--- config.mk ---
export PLATFORM = asap7
export DESIGN_NAME = scaler_seq
export DESIGN_NICKNAME = d
export VERILOG_FILES = /design/src/rtl/scaler_seq.sv
export SDC_FILE = /design/constraint.sdc
export NUM_CORES = 1
export LEC_CHECK = 0
export BUFFER_PORTS_ARGS = -buffer_cell BUFx2_ASAP7_75t_R
export CORE_MARGIN = 1
export CORE_UTILIZATION = 45
export CORNER = BC
export DETAILED_ROUTE_END_ITERATION = 12
export PLACE_DENSITY_LB_ADDON = 0.08
export SYNTH_ARGS = -nofsm -noshare
export SYNTH_HDL_FRONTEND = slang
export SYNTH_SLANG_ARGS = --single-unit
--- constraint.sdc ---
# times in ps, capacitances in fF
create_clock -name clk -period 375 [get_ports clk]
set_input_delay 75 -clock clk [delete_from_list [all_inputs] [get_ports clk]]
set_output_delay 75 -clock clk [all_outputs]
set_load 2 [all_outputs]
--- src/rtl/scaler_seq.sv ---
// -----------------------------------------------------------------------------
// scaler_seq : frame-level sequencer placed in front of the scaler datapath.
//
// It holds the scaler step configuration in shadow registers and applies it
// only at frame boundaries. Pixel enables are gated so that only whole frames
// reach the scaler, and the sequencer can stop after a programmable number of
// frames. It also measures the geometry of incoming frames and flags lines
// whose length differs from the first line of the frame.
//
// Ports
//   clk, rst_n          clock (rising edge) / asynchronous active-low reset
//   cfg_wr_i/adr/dat    register write: 0=ctrl(b0 enable, b1 clear_err),
//                       1=step_x, 2=step_y, 3=frame_limit (0 = unlimited)
//   cfg_pend_o          shadow step update waiting for a frame boundary
//   di_i/de_i/hs_i/vs_i video in (hs/vs high = blanking)
//   do_o/de_o/hs_o/vs_o video out, one cycle later; de_o gated by RUN
//   scl_step_x_o/_y_o   active scaler steps
//   fr_start_o          one-cycle pulse: scaler resets its line state
//   stat_xcnt_o/_ycnt_o width of first line / line count of last frame
//   stat_vld_o          one-cycle pulse when the statistics update
//   err_o               sticky line-length mismatch
//   busy_o / done_o     state is SYNC or RUN / state is DONE
// -----------------------------------------------------------------------------
module scaler_seq #(
  parameter int DATA_WIDTH = 8,
  parameter int STEP_WIDTH = 16,
  parameter int CNT_WIDTH  = 12
) (
  input  logic                  clk,
  input  logic                  rst_n,
  input  logic                  cfg_wr_i,
  input  logic [1:0]            cfg_adr_i,
  input  logic [STEP_WIDTH-1:0] cfg_dat_i,
  output logic                  cfg_pend_o,
  input  logic [DATA_WIDTH-1:0] di_i,
  input  logic                  de_i,
  input  logic                  hs_i,
  input  logic                  vs_i,
  output logic [DATA_WIDTH-1:0] do_o,
  output logic                  de_o,
  output logic                  hs_o,
  output logic                  vs_o,
  output logic [STEP_WIDTH-1:0] scl_step_x_o,
  output logic [STEP_WIDTH-1:0] scl_step_y_o,
  output logic                  fr_start_o,
  output logic [CNT_WIDTH-1:0]  stat_xcnt_o,
  output logic [CNT_WIDTH-1:0]  stat_ycnt_o,
  output logic                  stat_vld_o,
  output logic                  err_o,
  output logic                  busy_o,
  output logic                  done_o
);

  typedef enum logic [1:0] {
    ST_IDLE = 2'd0,
    ST_SYNC = 2'd1,
    ST_RUN  = 2'd2,
    ST_DONE = 2'd3
  } state_e;

  localparam logic [CNT_WIDTH-1:0] CNT_ZERO = {CNT_WIDTH{1'b0}};
  localparam logic [CNT_WIDTH-1:0] CNT_ONE  = {{(CNT_WIDTH-1){1'b0}}, 1'b1};
  localparam logic [CNT_WIDTH-1:0] CNT_MAX  = {CNT_WIDTH{1'b1}};

  // Saturating increment: counters stick at all-ones instead of wrapping.
  function automatic logic [CNT_WIDTH-1:0] sat_inc(input logic [CNT_WIDTH-1:0] v);
    if (v == CNT_MAX) begin
      return v;
    end else begin
      return v + CNT_ONE;
    end
  endfunction

  // ---------------------------------------------------------------------------
  // Declarations
  // ---------------------------------------------------------------------------
  logic                  hs_q, vs_q;
  logic                  line_end, fr_end;
  logic                  enable_q;
  logic [STEP_WIDTH-1:0] shx_q, shy_q, stx_q, sty_q, limit_q;
  logic                  pend_q;
  logic                  wr_step, wr_clr_err;

  state_e                state_q, state_d;
  logic [CNT_WIDTH-1:0]  frame_cnt_q, frame_cnt_d, frame_inc;
  logic                  fr_start_d, busy_d, done_d;

  logic [CNT_WIDTH-1:0]  xcnt_q, xcnt_d, xcnt_now;
  logic [CNT_WIDTH-1:0]  ycnt_q, ycnt_d;
  logic [CNT_WIDTH-1:0]  width_q, width_d;
  logic                  first_pend_q, first_pend_d;  // 1 = first line of frame not seen yet
  logic [CNT_WIDTH-1:0]  stat_x_d, stat_y_d;
  logic                  stat_vld_d, err_set, err_d;

  logic [DATA_WIDTH-1:0] do_q;
  logic                  de_q, hs_out_q, vs_out_q;
  logic                  fr_start_q, busy_q, done_q;
  logic [CNT_WIDTH-1:0]  stat_x_q, stat_y_q;
  logic                  stat_vld_q, err_q;

  assign line_end   = hs_i & ~hs_q;
  assign fr_end     = vs_i & ~vs_q;
  assign wr_step    = cfg_wr_i & ((cfg_adr_i == 2'd1) | (cfg_adr_i == 2'd2));
  assign wr_clr_err = cfg_wr_i & (cfg_adr_i == 2'd0) & cfg_dat_i[1];

  // ---------------------------------------------------------------------------
  // Blanking edge history and configuration / shadow registers.
  // hs_q/vs_q reset high so that a full low-to-high vs transition is required
  // after reset before a frame end is recognised.
  // ---------------------------------------------------------------------------
  always_ff @(posedge clk or negedge rst_n) begin
    if (!rst_n) begin
      hs_q     <= 1'b1;
      vs_q     <= 1'b1;
      enable_q <= 1'b0;
      shx_q    <= {STEP_WIDTH{1'b0}};
      shy_q    <= {STEP_WIDTH{1'b0}};
      stx_q    <= {STEP_WIDTH{1'b0}};
      sty_q    <= {STEP_WIDTH{1'b0}};
      limit_q  <= {STEP_WIDTH{1'b0}};
      pend_q   <= 1'b0;
    end else begin
      hs_q <= hs_i;
      vs_q <= vs_i;
      if (cfg_wr_i) begin
        case (cfg_adr_i)
          2'd0:    enable_q <= cfg_dat_i[0];
          2'd1:    shx_q    <= cfg_dat_i;
          2'd2:    shy_q    <= cfg_dat_i;
          2'd3:    limit_q  <= cfg_dat_i;
          default: enable_q <= enable_q;
        endcase
      end
      // The active step takes the shadow value as it stood before this
      // cycle, so a coincident write waits for the next frame end.
      if (fr_end) begin
        stx_q <= shx_q;
        sty_q <= shy_q;
      end
      if (wr_step) begin
        pend_q <= 1'b1;
      end else if (fr_end) begin
        pend_q <= 1'b0;
      end
    end
  end

  // ---------------------------------------------------------------------------
  // FSM state register and frame counter.
  // ---------------------------------------------------------------------------
  always_ff @(posedge clk or negedge rst_n) begin
    if (!rst_n) begin
      state_q     <= ST_IDLE;
      frame_cnt_q <= CNT_ZERO;
    end else begin
      state_q     <= state_d;
      frame_cnt_q <= frame_cnt_d;
    end
  end

  // FSM next-state logic. RUN only leaves at a frame end, so a frame that
  // has started to pass is never truncated by clearing enable.
  always_comb begin
    state_d     = state_q;
    frame_cnt_d = frame_cnt_q;
    frame_inc   = sat_inc(frame_cnt_q);
    case (state_q)
      ST_IDLE: begin
        if (enable_q) begin
          state_d = ST_SYNC;
        end else begin
          state_d = ST_IDLE;
        end
      end
      ST_SYNC: begin
        if (!enable_q) begin
          state_d = ST_IDLE;
        end else if (fr_end) begin
          state_d     = ST_RUN;
          frame_cnt_d = CNT_ZERO;
        end else begin
          state_d = ST_SYNC;
        end
      end
      ST_RUN: begin
        if (fr_end) begin
          frame_cnt_d = frame_inc;
          if ((limit_q != {STEP_WIDTH{1'b0}}) && (32'(frame_inc) == 32'(limit_q))) begin
            state_d = ST_DONE;
          end else if (!enable_q) begin
            state_d = ST_IDLE;
          end else begin
            state_d = ST_RUN;
          end
        end else begin
          state_d = ST_RUN;
        end
      end
      ST_DONE: begin
        if (!enable_q) begin
          state_d = ST_IDLE;
        end else begin
          state_d = ST_DONE;
        end
      end
      default: begin
        state_d = ST_IDLE;
      end
    endcase
  end

  // FSM outputs, computed from the transition and registered below.
  always_comb begin
    fr_start_d = 1'b0;
    if (fr_end && (state_d == ST_RUN) &&
        ((state_q == ST_SYNC) || (state_q == ST_RUN))) begin
      fr_start_d = 1'b1;
    end else begin
      fr_start_d = 1'b0;
    end
    busy_d = (state_d == ST_SYNC) || (state_d == ST_RUN);
    done_d = (state_d == ST_DONE);
  end

  // ---------------------------------------------------------------------------
  // Geometry measurement. A line end and frame end on the same cycle count
  // the line first, so the latched statistics include it.
  // ---------------------------------------------------------------------------
  always_comb begin
    xcnt_now     = de_i ? sat_inc(xcnt_q) : xcnt_q;
    xcnt_d       = xcnt_q;
    ycnt_d       = ycnt_q;
    width_d      = width_q;
    first_pend_d = first_pend_q;
    stat_x_d     = stat_x_q;
    stat_y_d     = stat_y_q;
    stat_vld_d   = 1'b0;
    err_set      = 1'b0;
    if (state_q == ST_IDLE) begin
      xcnt_d       = CNT_ZERO;
      ycnt_d       = CNT_ZERO;
      first_pend_d = 1'b1;
    end else begin
      if (line_end && (xcnt_now != CNT_ZERO)) begin
        if (first_pend_q) begin
          width_d      = xcnt_now;
          first_pend_d = 1'b0;
        end else if (xcnt_now != width_q) begin
          err_set = 1'b1;
        end else begin
          err_set = 1'b0;
        end
        ycnt_d = sat_inc(ycnt_q);
        xcnt_d = CNT_ZERO;
      end else if (line_end) begin
        xcnt_d = CNT_ZERO;
      end else begin
        xcnt_d = xcnt_now;
      end
      if (fr_end) begin
        stat_x_d     = width_d;
        stat_y_d     = ycnt_d;
        stat_vld_d   = 1'b1;
        xcnt_d       = CNT_ZERO;
        ycnt_d       = CNT_ZERO;
        first_pend_d = 1'b1;
      end else begin
        stat_vld_d = 1'b0;
      end
    end
  end

  // Sticky error: a new mismatch wins over a simultaneous clear.
  always_comb begin
    if (err_set) begin
      err_d = 1'b1;
    end else if (wr_clr_err) begin
      err_d = 1'b0;
    end else begin
      err_d = err_q;
    end
  end

  // Geometry counters.
  always_ff @(posedge clk or negedge rst_n) begin
    if (!rst_n) begin
      xcnt_q       <= CNT_ZERO;
      ycnt_q       <= CNT_ZERO;
      width_q      <= CNT_ZERO;
      first_pend_q <= 1'b1;
    end else begin
      xcnt_q       <= xcnt_d;
      ycnt_q       <= ycnt_d;
      width_q      <= width_d;
      first_pend_q <= first_pend_d;
    end
  end

  // Registered outputs: video passthrough, pulses, status and flags.
  always_ff @(posedge clk or negedge rst_n) begin
    if (!rst_n) begin
      do_q       <= {DATA_WIDTH{1'b0}};
      de_q       <= 1'b0;
      hs_out_q   <= 1'b1;
      vs_out_q   <= 1'b1;
      fr_start_q <= 1'b0;
      busy_q     <= 1'b0;
      done_q     <= 1'b0;
      stat_x_q   <= CNT_ZERO;
      stat_y_q   <= CNT_ZERO;
      stat_vld_q <= 1'b0;
      err_q      <= 1'b0;
    end else begin
      do_q       <= di_i;
      de_q       <= de_i & (state_q == ST_RUN);
      hs_out_q   <= hs_i;
      vs_out_q   <= vs_i;
      fr_start_q <= fr_start_d;
      busy_q     <= busy_d;
      done_q     <= done_d;
      stat_x_q   <= stat_x_d;
      stat_y_q   <= stat_y_d;
      stat_vld_q <= stat_vld_d;
      err_q      <= err_d;
    end
  end

  assign do_o         = do_q;
  assign de_o         = de_q;
  assign hs_o         = hs_out_q;
  assign vs_o         = vs_out_q;
  assign scl_step_x_o = stx_q;
  assign scl_step_y_o = sty_q;
  assign cfg_pend_o   = pend_q;
  assign fr_start_o   = fr_start_q;
  assign stat_xcnt_o  = stat_x_q;
  assign stat_ycnt_o  = stat_y_q;
  assign stat_vld_o   = stat_vld_q;
  assign err_o        = err_q;
  assign busy_o       = busy_q;
  assign done_o       = done_q;

endmodule

--- asap7_excerpts/config.mk ---
# Excerpt of asap7/config.mk
# The design's config.mk overrides what is set with ?=.
export DONT_USE_CELLS          = *x1p*_ASAP7* *xp*_ASAP7*
export DONT_USE_CELLS          += SDF* ICG*
export IO_PLACER_H             ?= M4
export IO_PLACER_V             ?= M5
export PLACE_DENSITY ?= 0.60
export MIN_ROUTING_LAYER       ?= M2
export MIN_CLK_ROUTING_LAYER   ?= M4
export MAX_ROUTING_LAYER       ?= M7
--- asap7_excerpts/tech.lef ---
# Excerpt of asap7/lef/asap7_tech_1x_201209.lef
LAYER M2
  TYPE ROUTING ;
  DIRECTION HORIZONTAL ;
  WIDTH 0.018 ;
  PITCH 0.045 0.036 ;
END M2
LAYER M3
  TYPE ROUTING ;
  DIRECTION VERTICAL ;
  PITCH 0.036 ;
  WIDTH 0.018 ;
END M3
LAYER M4
  TYPE ROUTING ;
  DIRECTION HORIZONTAL ;
  PITCH 0.048 ;
  WIDTH 0.024 ;
END M4
LAYER M5
  TYPE ROUTING ;
  DIRECTION VERTICAL ;
  PITCH 0.048 ;
  WIDTH 0.024 ;
END M5
LAYER M6
  TYPE ROUTING ;
  DIRECTION HORIZONTAL ;
  PITCH 0.064 ;
  WIDTH 0.032 ;
END M6
LAYER M7
  TYPE ROUTING ;
  DIRECTION VERTICAL ;
  PITCH 0.064 ;
  WIDTH 0.032 ;
  TYPE ROUTING ;
  DIRECTION VERTICAL ;
END M7
# Excerpt of asap7/lef/asap7sc7p5t_28_R_1x_220121a.lef
SITE asap7sc7p5t
  CLASS CORE ;
  SIZE 0.054 BY 0.270 ;
END asap7sc7p5t
--- asap7_excerpts/setRC.tcl ---
# Excerpt of asap7/setRC.tcl
# kohm/um and fF/um, for estimates until the routed wires are extracted.
set_layer_rc -layer M2 -resistance 4.62311E-02 -capacitance 1.84542E-01
set_layer_rc -layer M3 -resistance 3.63251E-02 -capacitance 1.53955E-01
set_layer_rc -layer M4 -resistance 2.03083E-02 -capacitance 1.89434E-01
set_layer_rc -layer M5 -resistance 1.93005E-02 -capacitance 1.71593E-01
set_layer_rc -layer M6 -resistance 1.18619E-02 -capacitance 1.76146E-01
set_layer_rc -layer M7 -resistance 1.25311E-02 -capacitance 1.47030E-01
set_wire_rc -signal -resistance 3.23151E-02 -capacitance 1.73323E-01
set_wire_rc -clock -resistance 5.13971E-02 -capacitance 1.44549E-01
--- asap7_excerpts/cells.lib ---
/* An excerpt, not the whole library; the values are those that the flow read. Cells: for some kinds
   of gate, the type with the most total area after synthesis of run 1. Some cells of the worst
   setup path after layout of run 1 are included. Some of that path's arcs have their delay table,
   with only the index points near the path's slews and loads. Where several tables fit an arc's
   edges, the slowest sets its delay; tables that set no delay on this path are left out. Further
   tables are examples, with their first few index points only. Units and nominal conditions, the
   same in each file, are given once. Other cells, attributes and tables are omitted. */
/* asap7/lib/NLDM/asap7sc7p5t_AO_RVT_FF_nldm_211120.lib.gz */
library (asap7sc7p5t_AO_RVT_FF_nldm_211120) {
  delay_model : table_lookup;
  capacitive_load_unit (1,ff);
  leakage_power_unit : "1pW";
  time_unit : "1ps";
  voltage_unit : "1V";
  nom_temperature : 0;
  nom_voltage : 0.77;
  operating_conditions (PVT_0P77V_0C) {
    process : 1;
    temperature : 0;
    voltage : 0.77;
  }
  power_lut_template (power_template_7x7_x1) {
    variable_1 : input_transition_time;
    variable_2 : total_output_net_capacitance;
  }
  cell (AO21x1_ASAP7_75t_R) {
    area : 0.08748;
    leakage_power () {
      value : 82.0151;
    }
    pin (Y) {
      direction : output;
      function : "(A1 * A2) + (B)";
      internal_power () {
        related_pin : "B";
        when : "(!A1 * !A2)";
        rise_power (power_template_7x7_x1) {
          index_1 ("5, 10");
          index_2 ("0.72, 1.44");
          values ( \
            "0.124563, 0.130423", \
            "0.118582, 0.123404" \
          );
        }
      }
    }
    pin (A1) {
      direction : input;
      capacitance : 0.620008;
    }
    pin (A2) {
      direction : input;
      capacitance : 0.634173;
    }
    pin (B) {
      direction : input;
      capacitance : 0.634463;
    }
  }
}
/* asap7/lib/NLDM/asap7sc7p5t_OA_RVT_FF_nldm_211120.lib.gz */
library (asap7sc7p5t_OA_RVT_FF_nldm_211120) {
  lu_table_template (delay_template_7x7_x1) {
    variable_1 : input_net_transition;
    variable_2 : total_output_net_capacitance;
  }
  cell (OA211x2_ASAP7_75t_R) {
    area : 0.11664;
    pin (Y) {
      direction : output;
      function : "(A1 * B * C) + (A2 * B * C)";
      timing () {
        related_pin : "C";
        timing_sense : positive_unate;
        timing_type : combinational;
        when : "(A1 * A2 * B)";
        cell_fall (delay_template_7x7_x1) {
          index_1 ("10, 20");
          index_2 ("1.44, 2.88");
          values ( \
            "28.6706, 31.5883", \
            "31.9513, 34.8739" \
          );
        }
      }
    }
    pin (A1) {
      direction : input;
      capacitance : 0.541166;
    }
    pin (A2) {
      direction : input;
      capacitance : 0.570419;
    }
    pin (B) {
      direction : input;
      capacitance : 0.437017;
    }
    pin (C) {
      direction : input;
      capacitance : 0.447261;
    }
  }
  cell (OA21x2_ASAP7_75t_R) {
    area : 0.10206;
    leakage_power () {
      value : 118.393;
    }
    pin (Y) {
      direction : output;
      function : "(A1 * B) + (A2 * B)";
      timing () {
        related_pin : "B";
        timing_sense : positive_unate;
        timing_type : combinational;
        when : "(A1 * !A2)";
        cell_fall (delay_template_7x7_x1) {
          index_1 ("20, 40");
          index_2 ("2.88, 5.76");
          values ( \
            "19.4093, 23.1649", \
            "24.0173, 27.8848" \
          );
        }
      }
    }
    pin (A1) {
      direction : input;
      capacitance : 0.618357;
    }
    pin (A2) {
      direction : input;
      capacitance : 0.64849;
    }
    pin (B) {
      direction : input;
      capacitance : 0.636321;
    }
  }
}
/* asap7/lib/NLDM/asap7sc7p5t_SIMPLE_RVT_FF_nldm_211120.lib.gz */
library (asap7sc7p5t_SIMPLE_RVT_FF_nldm_250407) {
  lu_table_template (delay_template_7x7) {
    variable_1 : input_net_transition;
    variable_2 : total_output_net_capacitance;
  }
  cell (AND5x2_ASAP7_75t_R) {
    area : 0.2916;
    pin (Y) {
      direction : output;
      function : "(A * B * C * D * E)";
      timing () {
        related_pin : "C";
        timing_sense : positive_unate;
        timing_type : combinational;
        cell_fall (delay_template_7x7) {
          index_1 ("5, 10, 20");
          index_2 ("5.76, 11.52, 23.04");
          values ( \
            "24.0961, 31.1491, 44.6955", \
            "25.7791, 32.8372, 46.3885", \
            "29.1478, 36.2191, 49.7755" \
          );
        }
      }
    }
    pin (A) {
      direction : input;
      capacitance : 1.08663;
    }
    pin (B) {
      direction : input;
      capacitance : 1.0386;
    }
    pin (C) {
      direction : input;
      capacitance : 1.07039;
    }
    pin (D) {
      direction : input;
      capacitance : 1.03709;
    }
    pin (E) {
      direction : input;
      capacitance : 1.02537;
    }
  }
  cell (NAND2x1_ASAP7_75t_R) {
    area : 0.08748;
    pin (Y) {
      direction : output;
      function : "(!A) + (!B)";
      timing () {
        related_pin : "B";
        timing_sense : negative_unate;
        timing_type : combinational;
        cell_rise (delay_template_7x7) {
          index_1 ("20, 40, 80");
          index_2 ("0.72, 1.44, 2.88");
          values ( \
            "10.0462, 12.84, 17.2648", \
            "13.3297, 16.99, 22.7989", \
            "18.2496, 23.0692, 30.6842" \
          );
        }
      }
    }
    pin (A) {
      direction : input;
      capacitance : 1.07898;
    }
    pin (B) {
      direction : input;
      capacitance : 1.08055;
    }
  }
  cell (OR3x2_ASAP7_75t_R) {
    area : 0.10206;
    pin (Y) {
      direction : output;
      function : "(A) + (B) + (C)";
      timing () {
        related_pin : "B";
        timing_sense : positive_unate;
        timing_type : combinational;
        cell_fall (delay_template_7x7) {
          index_1 ("10, 20, 40, 80");
          index_2 ("11.52, 23.04");
          values ( \
            "40.5387, 54.7085", \
            "42.7785, 56.9524", \
            "47.0778, 61.2802", \
            "53.9963, 68.4202" \
          );
        }
      }
    }
    pin (A) {
      direction : input;
      capacitance : 0.654571;
    }
    pin (B) {
      direction : input;
      capacitance : 0.613134;
    }
    pin (C) {
      direction : input;
      capacitance : 0.643408;
    }
  }
}
/* asap7/lib/NLDM/asap7sc7p5t_SEQ_RVT_FF_nldm_220123.lib */
library (asap7sc7p5t_SEQ_RVT_FF_nldm_220123) {
  lu_table_template (delay_template_7x7) {
    variable_1 : input_net_transition;
    variable_2 : total_output_net_capacitance;
  }
  power_lut_template (passive_power_template_7x1) {
    variable_1 : input_transition_time;
  }
  cell (DFFASRHQNx1_ASAP7_75t_R) {
    area : 0.37908;
    leakage_power () {
      value : 190.671;
    }
    pin (QN) {
      direction : output;
      function : "IQN";
      timing () {
        related_pin : "CLK";
        timing_sense : non_unate;
        timing_type : rising_edge;
        cell_fall (delay_template_7x7) {
          index_1 ("5, 10, 20");
          index_2 ("2.88, 5.76, 11.52");
          values ( \
            "46.7566, 56.3899, 71.9257", \
            "48.2945, 57.9249, 73.4601", \
            "51.0991, 60.73, 76.2625" \
          );
        }
      }
    }
    pin (CLK) {
      direction : input;
      capacitance : 0.503152;
      internal_power () {
        when : "(!D * !RESETN * !SETN * !QN)";
        rise_power (passive_power_template_7x1) {
          index_1 ("5, 10, 20");
          values ( \
            "0.3345, 0.32966, 0.324972" \
          );
        }
      }
    }
    pin (D) {
      direction : input;
      capacitance : 0.623429;
    }
    pin (RESETN) {
      direction : input;
      capacitance : 0.802909;
    }
    pin (SETN) {
      direction : input;
      capacitance : 1.16446;
    }
    ff (IQN,IQNN) {
      clear : "!SETN";
      clocked_on : "CLK";
      next_state : "!D";
      preset : "!RESETN";
    }
  }
}
== Word level (Yosys, flattened, before mapping) ==
Index checks and enable logic that the tools add are counted.
W data, S select, Z words.

* Flip-flop bits (word level): 173
* Output and inout bits: 73

* $add $sub $neg: 3
* Equality and inequality tests: 17
* Multiplexer cells: 39
* Bitwise logic cells: 10
* Reductions and logical operators: 20

{| class="wikitable"
|+ Operator list
! operator !! count
|-
| $mux W12 || 16
|-
| $add A12 B1 Y12 const B || 3
|-
| $eq A12 B12 Y1 const B || 3
|-
| $pmux W12 S2 || 1
|-
| $eq A12 B16 Y1 || 1
|-
| $reduce_bool A16 Y1 || 1
|-
| $mux W1 || 15
|-
| $eq A2 B2 Y1 const B || 6
|-
| $mux W2 || 6
|-
| $ne A12 B12 Y1 || 1
|-
| $reduce_bool A12 Y1 || 1
|-
| $reduce_and A2 Y1 || 5
|-
| $pmux W2 S4 || 1
|-
| $and A1 B1 Y1 || 6
|-
| $eq A2 B1 Y1 const B || 3
|-
| $ne A2 B2 Y1 const B || 3
|-
| $reduce_bool A2 Y1 || 3
|-
| $logic_and A1 B1 Y1 || 4
|-
| $logic_not A2 Y1 || 2
|-
| $reduce_and A4 Y1 || 1
|-
| $not A1 Y1 || 3
|-
| $reduce_bool A3 Y1 || 1
|-
| $logic_or A1 B1 Y1 || 2
|-
| $or A1 B1 Y1 || 1
|}

== Logic depth before layout (Yosys ltp) ==
Gate-level depths: netlist of run 1.

* Depth after elaboration: 11
* Mapped depth: 11
* Gate-level depth less buffers: 8

== Worst setup path after synthesis of run 1 ==
No wires, ideal clock.

* Path type: input port to flip-flop
* From: input de_i
* To: register stat_y_q[9], in the netlist stat_ycnt_o[9]
* Arrival time: 285.3 ps
* Slack: 74.6 ps
* Cell stages on the path: 10
* Buffers on the path: 2
* Cell sequence: INVx1 -> BUFx4f -> OR5x1 -> OA21x2 -> OA211x2 -> AND5x2 -> BUFx12f -> OR4x1 -> AO21x2 -> OAI21x1

* Longest elaborated chain between the ends: 4

{| class="wikitable"
|+ Ends and longest elaborated chain
! item !! line !! RTL
|-
| start: declaration || 36 || <nowiki>input logic de_i,</nowiki>
|-
| $mux W12 || 230 || <nowiki>xcnt_now = de_i ? sat_inc(xcnt_q) : xcnt_q;</nowiki>
|-
| $reduce_bool A12 Y1 || 244 || <nowiki>if (line_end && (xcnt_now != CNT_ZERO)) begin</nowiki>
|-
| $logic_and A1 B1 Y1 || 244 ||
|-
| $mux W12 || 244 ||
|-
| end signal: assignment || 322 || <nowiki>stat_y_q <= stat_y_d;</nowiki>
|-
| end: declaration || 98 || <nowiki>logic [CNT_WIDTH-1:0] stat_x_q, stat_y_q;</nowiki>
|}

No other way between the ends.
A chain may end at the register's enable or synchronous reset.

== Final worst setup path of run 1 ==
* From: register xcnt_q[8]
* To: register width_q[1]

* Longest elaborated chain between the ends: 6
* Elaborated cells on any way between the ends: 8
* Those cells by class: 1 x add/sub; 1 x eq/ne; 4 x mux; 2 x reduce/logical

{| class="wikitable"
|+ Ends and longest elaborated chain
! item !! line !! RTL
|-
| start: declaration || 88 || <nowiki>logic [CNT_WIDTH-1:0] xcnt_q, xcnt_d, xcnt_now;</nowiki>
|-
| start signal: assignment || 292 || <nowiki>xcnt_q <= xcnt_d;</nowiki>
|-
| $add A12 B1 Y12 or $eq A12 B12 Y1 (tied branches) || 70, 67 ||
|-
| $mux W12 || 67 || <nowiki>if (v == CNT_MAX) begin</nowiki>
|-
| $mux W12 (*) || 230 ||
|-
| $reduce_bool A12 Y1 || 244 ||
|-
| $logic_and A1 B1 Y1 || 244 ||
|-
| $mux W12 (*) || 244 ||
|-
| end signal: assignment || 294 || <nowiki>width_q <= width_d;</nowiki>
|-
| end: declaration || 90 || <nowiki>logic [CNT_WIDTH-1:0] width_q, width_d;</nowiki>
|}

Mark *: on every way between the ends. The rest lies on a longest branch, timed or not.

== Cells and area after synthesis of run 1, for the excerpt's cell types ==
{| class="wikitable"
|+ Instances and area
! cell !! count !! total area (sq um)
|-
| DFFASRHQNx1 || 173 || 65.581
|-
| AO21x1 || 81 || 7.086
|-
| OA21x2 || 68 || 6.940
|-
| NAND2x1 || 63 || 5.511
|-
| OA211x2 || 8 || 0.933
|-
| OR3x2 || 5 || 0.510
|-
| AND5x2 || 1 || 0.292
|-
| other types (38) || 447 || 40.139
|-
| total || 846 || 126.992
|}

== Slew, load and delay along the final worst setup path of run 1 ==
With extracted wires. A load is pins plus wire; the timer also models wire resistance, so a delay can differ from the table's value at that load.

* Path type: flip-flop to flip-flop
* Launch clock arrival: 64.7 ps

{| class="wikitable"
|+ Arcs
! cell !! timing arc !! edge in and out !! input wire delay (ps) !! input slew (ps) !! load capacitance (fF) !! arc delay (ps) !! output arrival (ps)
|-
| DFFASRHQNx1 || CLK->QN || rise->fall || 0.0 || 13.2 || 5.67 || 57.6 || 122.2
|-
| OR4x1 || D->Y || fall->fall || 1.7 || 42.5 || 4.19 || 41.4 || 165.3
|-
| OR5x1 || E->Y || fall->fall || 0.7 || 28.9 || 2.43 || 41.5 || 207.6
|-
| OA21x2 || B->Y || fall->fall || 0.1 || 21.1 || 4.50 || 21.5 || 229.2
|-
| OA211x2 || C->Y || fall->fall || 0.4 || 16.5 || 1.17 || 30.2 || 259.9
|-
| AND5x2 || C->Y || fall->fall || 0.1 || 10.4 || 11.77 || 31.6 || 291.6
|-
| OR3x2 || B->Y || fall->fall || 0.8 || 36.4 || 20.27 || 54.8 || 347.2
|-
| NAND2x1 || B->Y || fall->rise || 5.7 || 63.8 || 0.78 || 16.6 || 369.6
|-
| OA21x2 || B->Y || rise->rise || 0.1 || 18.1 || 0.68 || 17.2 || 386.9
|}

* Arrival time: 387.0 ps
* Data required time: 424.4 ps
* Slack: 37.4 ps

==> impl_metrics.csv, run 1 <==
group,metric,value,unit
layout,fillCellCount,1577,
floorplanning,die_x,18.8,um
grt,overflow,0,
clock_tree,htreeDepth,4,
synth,synth.most_common_cell,"DFFASRHQNx1",
critical_path,critPathMaxFanout,20,
synth,syn_inst,846,
synth,synth_xor_area_share,3.80,%
layout,finalNetCount,1150,
route,via_count,8447,
synth,yosysSeqAreaShare,51.6,%
grt,grt_max_degree,75,
status,status,"finished clean",
sta,period_share,90.0,%
route,route.detailed.drc,0,
floorplanning,core.rowCount,61,
synth,synth_area_per_cell,0.150,um2
place,dp_cells,1221,
clock_tree,cts_tree,"done",
power,ir_drop,4190,uV
grt,grt_use_total,8.85,%
grt,grt_pass1_vias,7497,
layout,area_growth,17.3,%
sta,slew_viol_final,0,
hold_path,hp-class,"primary input to register",
place,pre_cts_ws,29.1,ps
hold_path,min_from,"di_i[7]",
clock_tree,cts.hold.buffers_added,0,
synth,synthArstFlopShare,100,%
floorplanning,die_h,18.8,um
route,drt-wirelength-per-cell,2.00,um
sta,finalSetupViolCount,0,
critical_path,cp_slowest_cell,"DFFASRHQNx1",
route,routed_via_density,6.74,
critical_path,startpoint_type,"register",
clock_tree,cts-root-buf,"BUFx4",
power,p_per_area,14300,mW/mm2
floorplanning,start_util,46.1,%
clock_tree,clk_latency,65,ps
critical_path,cp-startpoint,"xcnt_q[8]$_DFF_PN0_",
sta,fin_setup_tns,0,ps
critical_path,cp_slowest_stage_delay,58,ps
sta,finClkSkew,5.21,ps
synth,synth_area_leaders,"DFFASRHQNx1, AO21x1, OA21x2",
critical_path,cp_data_arrival_time,387,ps
sta,fin_ws,37.4,ps
critical_path,crit_chain,"OR4x1, OR5x1, OA21x2, OA211x2, AND5x2, OR3x2, NAND2x1, OA21x2",
place,place_congestion,0.564,
clock_tree,cts_buffer_depth,2,
layout,drive_above_1_share,28.9,%
synth,synthAdderAreaFrac,0,%
critical_path,critPathMostFrequentCell,"OA21x2",
clock_tree,clk_pin_slew,14,ps
synth,synth_cell_type_count,45,
floorplanning,coreArea,276,um2
synth,yosysTopAreaCellShare,51.6,%
clock_tree,cts_made_buffers,17,
layout,layout.cells.non_filler,1253,
synth,yosysTopAreaCell,"DFFASRHQNx1",
clock_tree,post-cts-setup-buffers,0,
sta,worst_pin_slew,157,ps
sta,hold_viol,0,
sta,max_freq,2.96,GHz
clock_tree,cts_resized,0,
critical_path,path_class,"register to register",
critical_path,r2r_start,"xcnt_q[8]$_DFF_PN0_",
critical_path,required,424,ps
route,wirelength,2510,um
sta,max_slew_margin,51.1,%
power,p_leak,71.2,nW
job,maxCapViolCount,0,
place,dp_hpwl,1810,um
sta,period_minus_slack,338,ps
clock_tree,clock_sinks,173,
floorplanning,dieArea,353,um2
place,portBuffers,104,
grt,grt_pass1_wl,3930,um
synth,synth_compound_area_share,17.5,%
synth,yosys_warnings,1,
synth,synth_simple_gate_area_share,20.3,%
critical_path,end_kind,"register",
sta,hold_slack,8.10,ps
synth,synth_common_cells,"DFFASRHQNx1, INVx1, AO21x1",
floorplanning,ios,105,
sta,rsz0062_at_grt,"no",
route,firstDrtPassIters,4,
layout,n_antenna_cell,0,
synth,ys.flop_type,"DFFASRHQNx1",
synth,synth_comb_area_leader,"simple AND/OR/NAND/NOR gates",
synth,netlist_area,127,um2
synth,synth_seq_cells,173,
route,drtIter0Drc,217,
route,postRouteAntennaNets,0,
[final cells by class]
type	count	area (um2)	area share, %
clock buffers	22	4.32	2.90
clock inverters	10	0.919	0.617
inverters	113	4.94	3.32
multi-input cells	518	52.7	35.4
flip-flops and latches	173	65.6	44.0
well taps	122	3.56	2.39
tie cells	173	7.57	5.08
repair buffers	122	9.30	6.25
[final timing paths]
| check | to | slack [ps] | depth (start not counted) |
|---|---|---|---|
| max | width_q[1]$_DFFE_PN0N_ | 37 | 8 |
| max reg2reg | width_q[1]$_DFFE_PN0N_ | 37 | 8 |
| min | do_o[7]$_DFF_PN0_ | 8 | 1 |
| min in group asynchronous | frame_cnt_q[9]$_DFFE_PN0P_ | 21 | 1 |
| min reg2reg | stat_xcnt_o[4]$_DFFE_PN0P_ | 39 | 1 |
| max in group asynchronous | shx_q[9]$_DFFE_PN0P_ | 243 | 2 |
[layout by cell type, fill, tap and decap left out, types with 3 or more instances in the layout]
master,instances
OR4x1,18
NOR2x1,66
DFFASRHQNx1,173
OR2x2,17
AND3x1,19
AOI21x1,8
AO32x1,7
OA211x2,8
BUFx10,16
AND5x1,5
INVx1,113
XNOR2x2,17
TIEHIx1,173
BUFx2,104
INVx4,3
AO21x1,81
OAI21x1,20
OAI22x1,4
INVx5,5
NOR3x1,4
BUFx3,16
OR3x2,5
BUFx12,3
AO22x1,4
OR5x1,5
AO22x2,4
OA31x2,3
OR3x1,30
OA21x2,68
AND2x2,31
XOR2x2,12
NAND2x1,63
AND4x1,5
[flip-flops by register name (all words and copies together) (netlist names)]
signal	count
hs_o	1
do_o	8
stat_ycnt_o	12
enable_q	1
ycnt_q	12
stat_xcnt_o	12
de_o	1
busy_o	1
done_o	1
vs_o	1
shy_q	16
frame_cnt_q	12
limit_q	16
width_q	12
scl_step_x_o	16
scl_step_y_o	16
shx_q	16
first_pend_q	1
state_q	2
xcnt_q	12
fr_start_o	1
cfg_pend_o	1
stat_vld_o	1
err_o	1
[critical path, delay by kind of cell (launching register included)]
kind / cells / cell delay [ps]
AOI/OAI and AO/OA: 3 / 69
and+or+nand+nor: 5 / 186
DFF: 1 / 58
[report_power, final]
part | internal, mW | switching (mW)
clock | 0.338 | 0.279
combinational | 0.348 | 0.317
sequential | 0.741 | 0.111
total | 1.43 | 0.707
[stage by stage]
step                instance area [um2]  util (%)  total power [mW]
finish                              149      54.0              2.13
global route                        149      54.0              2.21
CTS                                 149      54.0              2.15
detailed placement                  144      52.1              1.53
global placement                    144      52.1              1.53
floorplan                           135         -              1.39
[logic make-up (layout without fill, tap and decap cells)]
family                    count (synthesis)  in the layout
other                                     1            173
buffers and inverters                   154            267
and+or+nand+nor                         276            276
xor gates and xnor gates                 30             30
AOI/OAI and AO/OA                       212            212
DFF                                     173            173
[routing by layer]
metal | track usage, % | up-vias | part of all wire [%] | wire length, um
M6 | 0 | 0 | 0 | 0
M2 | 23.0 | 4789 | 43 | 1080
M4 | 2.27 | 75 | 8.2 | 206
M3 | 16.1 | 425 | 45 | 1130
M5 | 2.61 | 0 | 3.6 | 91
M7 | 0 | - | 0 | 0
M1 | - | 3158 | - | -
(Power assumes the default switching activity.)
==> inputs of run 2 (changes only) <==
--- a/config.mk
+++ b/config.mk
@@ -5,6 +5,7 @@
 export SDC_FILE = /design/constraint.sdc
 export NUM_CORES = 1
 export LEC_CHECK = 0
+export ABC_CLOCK_PERIOD_IN_PS = 375
 export BUFFER_PORTS_ARGS = -buffer_cell BUFx2_ASAP7_75t_R
 export CORE_MARGIN = 1
 export CORE_UTILIZATION = 45
==> constraint.sdc (replaced) <==
# times in ps, capacitances in fF
create_clock -name clk -period 375 [get_ports clk]
set_input_delay 37.5 -clock clk [delete_from_list [all_inputs] [get_ports clk]]
set_output_delay 37.5 -clock clk [all_outputs]
set_load 2 [all_outputs]
==> impl_metrics.csv, run 2 (same netlist as run 1, synthesis figures left out) <==
group,metric,value,unit
place,place_congestion,0.554,
critical_path,crit_buf_inv,0,
route,wirelength,2530,um
layout,drive_above_1_share,31.7,%
layout,postLayoutCoreUtil,55.4,%
route,postRouteAntennaNets,0,
power,ir_drop,4880,uV
grt,grt_use_total,8.90,%
critical_path,startpoint_type,"register",
critical_path,path_delay_family,"simple AND/OR/NAND/NOR gates",
grt,grt_pass1_vias,7725,
floorplanning,dieArea,353,um2
critical_path,end_kind,"register",
layout,fin_area,153,um2
floorplanning,coreArea,276,um2
clock_tree,cts_buffer_depth,2,
sta,finClkSkew,5.01,ps
grt,grt_max_degree,70,
power,p_leak,72.8,nW
sta,max_slew_margin,31.8,%
hold_path,min_from,"cfg_dat_i[6]",
sta,max_freq,2.89,GHz
clock_tree,clk_pin_slew,15,ps
floorplanning,die_x,18.8,um
sta,fin_ws,28.8,ps
floorplanning,core.rowCount,61,
sta,worst_pin_slew,218,ps
grt,grt_pass1_wl,3970,um
layout,finalNetCount,1196,
place,portBuffers,104,
status,status,"finished clean",
sta,hold_viol,0,
clock_tree,clk_latency,64,ps
route,routed_via_density,6.67,
critical_path,cp-startpoint,"xcnt_q[1]$_DFF_PN0_",
critical_path,cp_data_arrival_time,395,ps
clock_tree,cts_tree,"done",
clock_tree,post-cts-setup-buffers,0,
grt,overflow,0,
place,post_dp_cell_area,143,um2
route,firstDrtPassIters,3,
floorplanning,start_util,46.1,%
place,dp_hpwl,1760,um
route,route.detailed.drc,0,
sta,rsz0062_at_grt,"no",
layout,n_antenna_cell,0,
critical_path,required,424,ps
job,maxCapViolCount,0,
sta,slew_viol_final,0,
layout,final_cell_mix,"DFFASRHQNx1, TIEHIx1, BUFx2",
hold_path,hp-class,"primary input to register",
critical_path,r2r_start,"xcnt_q[1]$_DFF_PN0_",
place,pre_cts_ws,37.9,ps
route,drtIter0Drc,211,
layout,area_growth,20.2,%
clock_tree,cts-root-buf,"BUFx4",
clock_tree,cts.hold.buffers_added,49,
critical_path,cp_slowest_stage_delay,59,ps
critical_path,critPathMostFrequentCell,"OA21x2",
critical_path,crit_chain,"OR4x1, OR5x1, OA21x2, OA211x2, AND5x2, OR3x2, NAND2x1, OA21x2",
route,drt-wirelength-per-cell,1.95,um
critical_path,critPathMaxFanout,20,
sta,period_share,92.3,%
route,via_count,8663,
floorplanning,die_h,18.8,um
sta,period_minus_slack,346,ps
clock_tree,cts_made_buffers,17,
critical_path,cp_slowest_cell,"DFFASRHQNx1",
sta,finalSetupViolCount,0,
sta,fin_setup_tns,0,ps
floorplanning,ios,105,
clock_tree,htreeDepth,4,
critical_path,path_class,"register to register",
power,p_per_area,14000,mW/mm2
clock_tree,cts_resized,0,
clock_tree,clock_sinks,173,
run 2: cell types whose count changed in the layout (fill, tap and decap cells not counted):
cell,before,now
INVx4,3,2
CKINVDCx6p67,0,3
BUFx3,16,9
BUFx12,3,1
BUFx2,104,157
run 2: power by group:
| part | leakage (nW) | switching (mW) | total [mW] | internal, mW |
|---|---|---|---|---|
| sequential | 19.5 | 0.111 | 0.852 | 0.741 |
| clock | 4.61 | 0.296 | 0.606 | 0.310 |
| combinational | 48.6 | 0.319 | 0.674 | 0.356 |
run 2: path summary, 6_finish.rpt:
path / to / slack (ps) / depth (start not counted)
hold / removal: shx_q[6]$_DFFE_PN0P_ / 3 / 3
setup reg to reg: width_q[2]$_DFFE_PN0N_ / 29 / 8
setup / recovery: width_q[2]$_DFFE_PN0N_ / 29 / 8
max in group asynchronous: hs_o$_DFF_PN1_ / 281 / 2
min in group asynchronous: frame_cnt_q[5]$_DFFE_PN0P_ / 4 / 2
hold reg to reg: stat_xcnt_o[4]$_DFFE_PN0P_ / 40 / 1
run 2: final cells by class:
class / instances / area [um2]
tap: 122 / 3.56
inverter: 113 / 4.94
sequential: 173 / 65.6
tie: 173 / 7.57
fill: 1526 / 123
timing repair buffer: 168 / 12.6
multi-input combinational: 518 / 52.7
clock inverter: 12 / 1.88
clock buffer: 20 / 3.85
run 2: through the flow:
step / hold slack (ps) / total power [mW] / std cells
global placement: 38.5 / 1.53 / 1214
finish: 2.76 / 2.13 / 1299
detailed placement: 38.6 / 1.53 / 1214
global route: 0.164 / 2.20 / 1299
CTS: 0.624 / 2.14 / 1295
floorplan: 11.7 / 1.39 / 1018
run 2: worst min-delay path: cells and delay by family:
family          cells  cell delay [ps]
compound gates      1               16
buf+inv             2               26
run 2: layer usage:
metal  routed length, um  vias up  GRT usage, %
M1                     -     3250             -
M2                  1080     4911          22.9
M3                  1170      427          16.6
M4                   217       75          2.23
M5                    68        0          2.39
M6                     0        0             0
M7                     0        -             0
==> inputs of run 3 (changes only) <==
--- a/config.mk
+++ b/config.mk
@@ -11,7 +11,9 @@
 export CORE_UTILIZATION = 45
 export CORNER = BC
 export DETAILED_ROUTE_END_ITERATION = 12
+export MAX_ROUTING_LAYER = M5
 export PLACE_DENSITY_LB_ADDON = 0.08
+export RECOVER_POWER = 100
 export SYNTH_ARGS = -nofsm -noshare
 export SYNTH_HDL_FRONTEND = slang
 export SYNTH_SLANG_ARGS = --single-unit
==> impl_metrics.csv, run 3 (same netlist as run 1, synthesis figures left out) <==
group,metric,value,unit
job,maxCapViolCount,0,
place,portBuffers,104,
sta,fin_setup_tns,0,ps
clock_tree,clk_pin_slew,14,ps
critical_path,cp_data_arrival_time,384,ps
layout,area_growth,19.5,%
floorplanning,die_h,18.8,um
clock_tree,cts-root-buf,"BUFx4",
route,drt-wirelength-per-cell,1.93,um
power,ir_drop,4540,uV
sta,hold_viol,0,
layout,layout.cells.non_filler,1299,
place,place_congestion,0.593,
route,wl_m2,1060,um
layout,fillCellCount,1518,
clock_tree,cts_buffer_depth,2,
critical_path,r2r_cells,9,
sta,worst_pin_slew,319,ps
critical_path,startpoint_type,"register",
clock_tree,htreeDepth,4,
route,route.detailed.drc,0,
critical_path,end_kind,"register",
critical_path,r2r_start,"xcnt_q[1]$_DFF_PN0_",
route,wirelength,2500,um
hold_path,hp-class,"primary input to register",
floorplanning,start_util,46.1,%
place,dp_cells,1214,
place,dp_hpwl,1740,um
critical_path,r2r-end,"stat_ycnt_o[10]$_DFFE_PN0P_",
route,top_layer,"M5",
critical_path,r2r_slack,38,ps
clock_tree,clock_sinks,173,
sta,max_slew_margin,0.211,%
route,drtIter0Drc,252,
clock_tree,post-cts-setup-buffers,0,
route,postRouteAntennaNets,0,
route,wl_m4,195,um
layout,n_antenna_cell,0,
layout,final_cell_mix,"DFFASRHQNx1, TIEHIx1, BUFx2",
grt,overflow,0,
grt,grt_pass1_vias,7851,
grt,grt_pass1_wl,3990,um
sta,period_minus_slack,337,ps
clock_tree,cts_made_buffers,17,
sta,finalSetupViolCount,0,
floorplanning,dieArea,353,um2
power,p_leak,72.0,nW
power,clock_power_share,28.5,%
critical_path,required,423,ps
floorplanning,ios,105,
power,combPwrFrac,31.4,%
status,status,"finished clean",
grt,grt_use_total,11.6,%
route,dr_wl_m3,1170,um
critical_path,critPathMaxFanout,12,
clock_tree,cts_tree,"done",
critical_path,setup.worst_path.end,"stat_ycnt_o[10]$_DFFE_PN0P_",
power,p_per_area,14000,mW/mm2
layout,drive_above_1_share,31.2,%
floorplanning,core.rowCount,61,
grt,grt_max_degree,82,
sta,slew_viol_final,0,
power,power_switching,0.709,mW
critical_path,path_class,"register to register",
power,p_seq_share,40.1,%
layout,finalNetCount,1196,
sta,max_freq,2.97,GHz
clock_tree,clk_latency,64,ps
power,intPower,1.42,mW
sta,period_share,89.8,%
power,p_sw_share,33.3,%
floorplanning,die_x,18.8,um
route,firstDrtPassIters,4,
sta,finClkSkew,4.68,ps
floorplanning,coreArea,276,um2
route,routed_via_density,6.62,
hold_path,hold_depth,3,
sta,rsz0062_at_grt,"no",
route,via_count,8599,
critical_path,cp-startpoint,"xcnt_q[1]$_DFF_PN0_",
layout,postLayoutCoreUtil,55.0,%
-- run 3: cell count changes in the layout (fill, tap and decap cells not counted), moves of 2 or more --
| cell | delta |
|---|---|
| NOR2x2 | -2 |
| BUFx3 | -6 |
| INVx5 | -2 |
| BUFx2 | +9 |
| INVx3 | +3 |
| AO22x1 | +2 |
| CKINVDCx6p67 | -3 |
| NOR2x1 | +2 |
| AO22x2 | -2 |
| BUFx6f | -2 |
| BUFx12 | +2 |
-- run 3: worst max-delay path, cell delays in order (launching register included) --
cell	delay, ps
DFFASRHQNx1	58
OR4x1	40
OR5x1	41
OA21x2	22
OA211x2	30
AND5x2	32
BUFx2	29
OR3x2	26
AO32x1	27
OAI21x1	11
-- run 3: layout make-up --
class                           count  area [um2]  area share [%]
Multi-Input combinational cell    518        52.5            34.6
Timing Repair Buffer              168        12.3            8.10
Inverter                          113        4.94            3.26
Sequential cell                   173        65.6            43.2
Tie cell                          173        7.57            4.99
Clock buffer                       21        4.14            2.73
Tap cell                          122        3.56            2.34
Clock inverter                     11        1.17           0.769
-- run 3: power groups by stage --
stage | Sequential, mW | Clock, mW | Combinational, mW
floorplan | 0.847 | 0 | 0.542
global placement | 0.866 | 0 | 0.661
detailed placement | 0.866 | 0 | 0.663
CTS | 0.853 | 0.616 | 0.676
global route | 0.862 | 0.638 | 0.703
finish | 0.853 | 0.608 | 0.668
-- run 3: metrics by stage --
| stage | power [mW] | cell area [um2] | setup WS, ps | hold WS [ps] |
|---|---|---|---|---|
| after CTS | 2.14 | 152 | 40.5 | 1.23 |
| after detailed placement | 1.53 | 143 | 46.0 | 38.6 |
| final | 2.13 | 152 | 38.2 | 2.94 |
| after floorplan | 1.39 | 135 | 75.6 | 11.7 |
| after global placement | 1.53 | 143 | 48.8 | 38.6 |
| after global routing | 2.20 | 152 | 30.2 | 0.237 |
-- run 3: worst min path at each step --
stage	startpoint	end	slack (ps)
floorplan	rst_n	first_pend_q$_DFFE_PN1P_	12
global placement	di_i[3]	do_o[3]$_DFF_PN0_	39
detailed placement	di_i[3]	do_o[3]$_DFF_PN0_	39
CTS	cfg_dat_i[3]	shy_q[3]$_DFFE_PN0P_	1
global route	cfg_dat_i[15]	shx_q[15]$_DFFE_PN0P_	0.2
finish	cfg_dat_i[5]	shx_q[5]$_DFFE_PN0P_	3
-- run 3: routing by layer --
layer,GRT usage [%],vias to the layer above
M5,2.40,0
M4,2.14,70
M3,16.8,398
M7,-,-
M1,-,3251
M2,22.6,4880
M6,-,0
-- run 3: what timing repair did --
item                                   CTS  global route
endpoints found under the hold margin   61            11
gates resized for setup                  0             0
hold buffers                            48             5
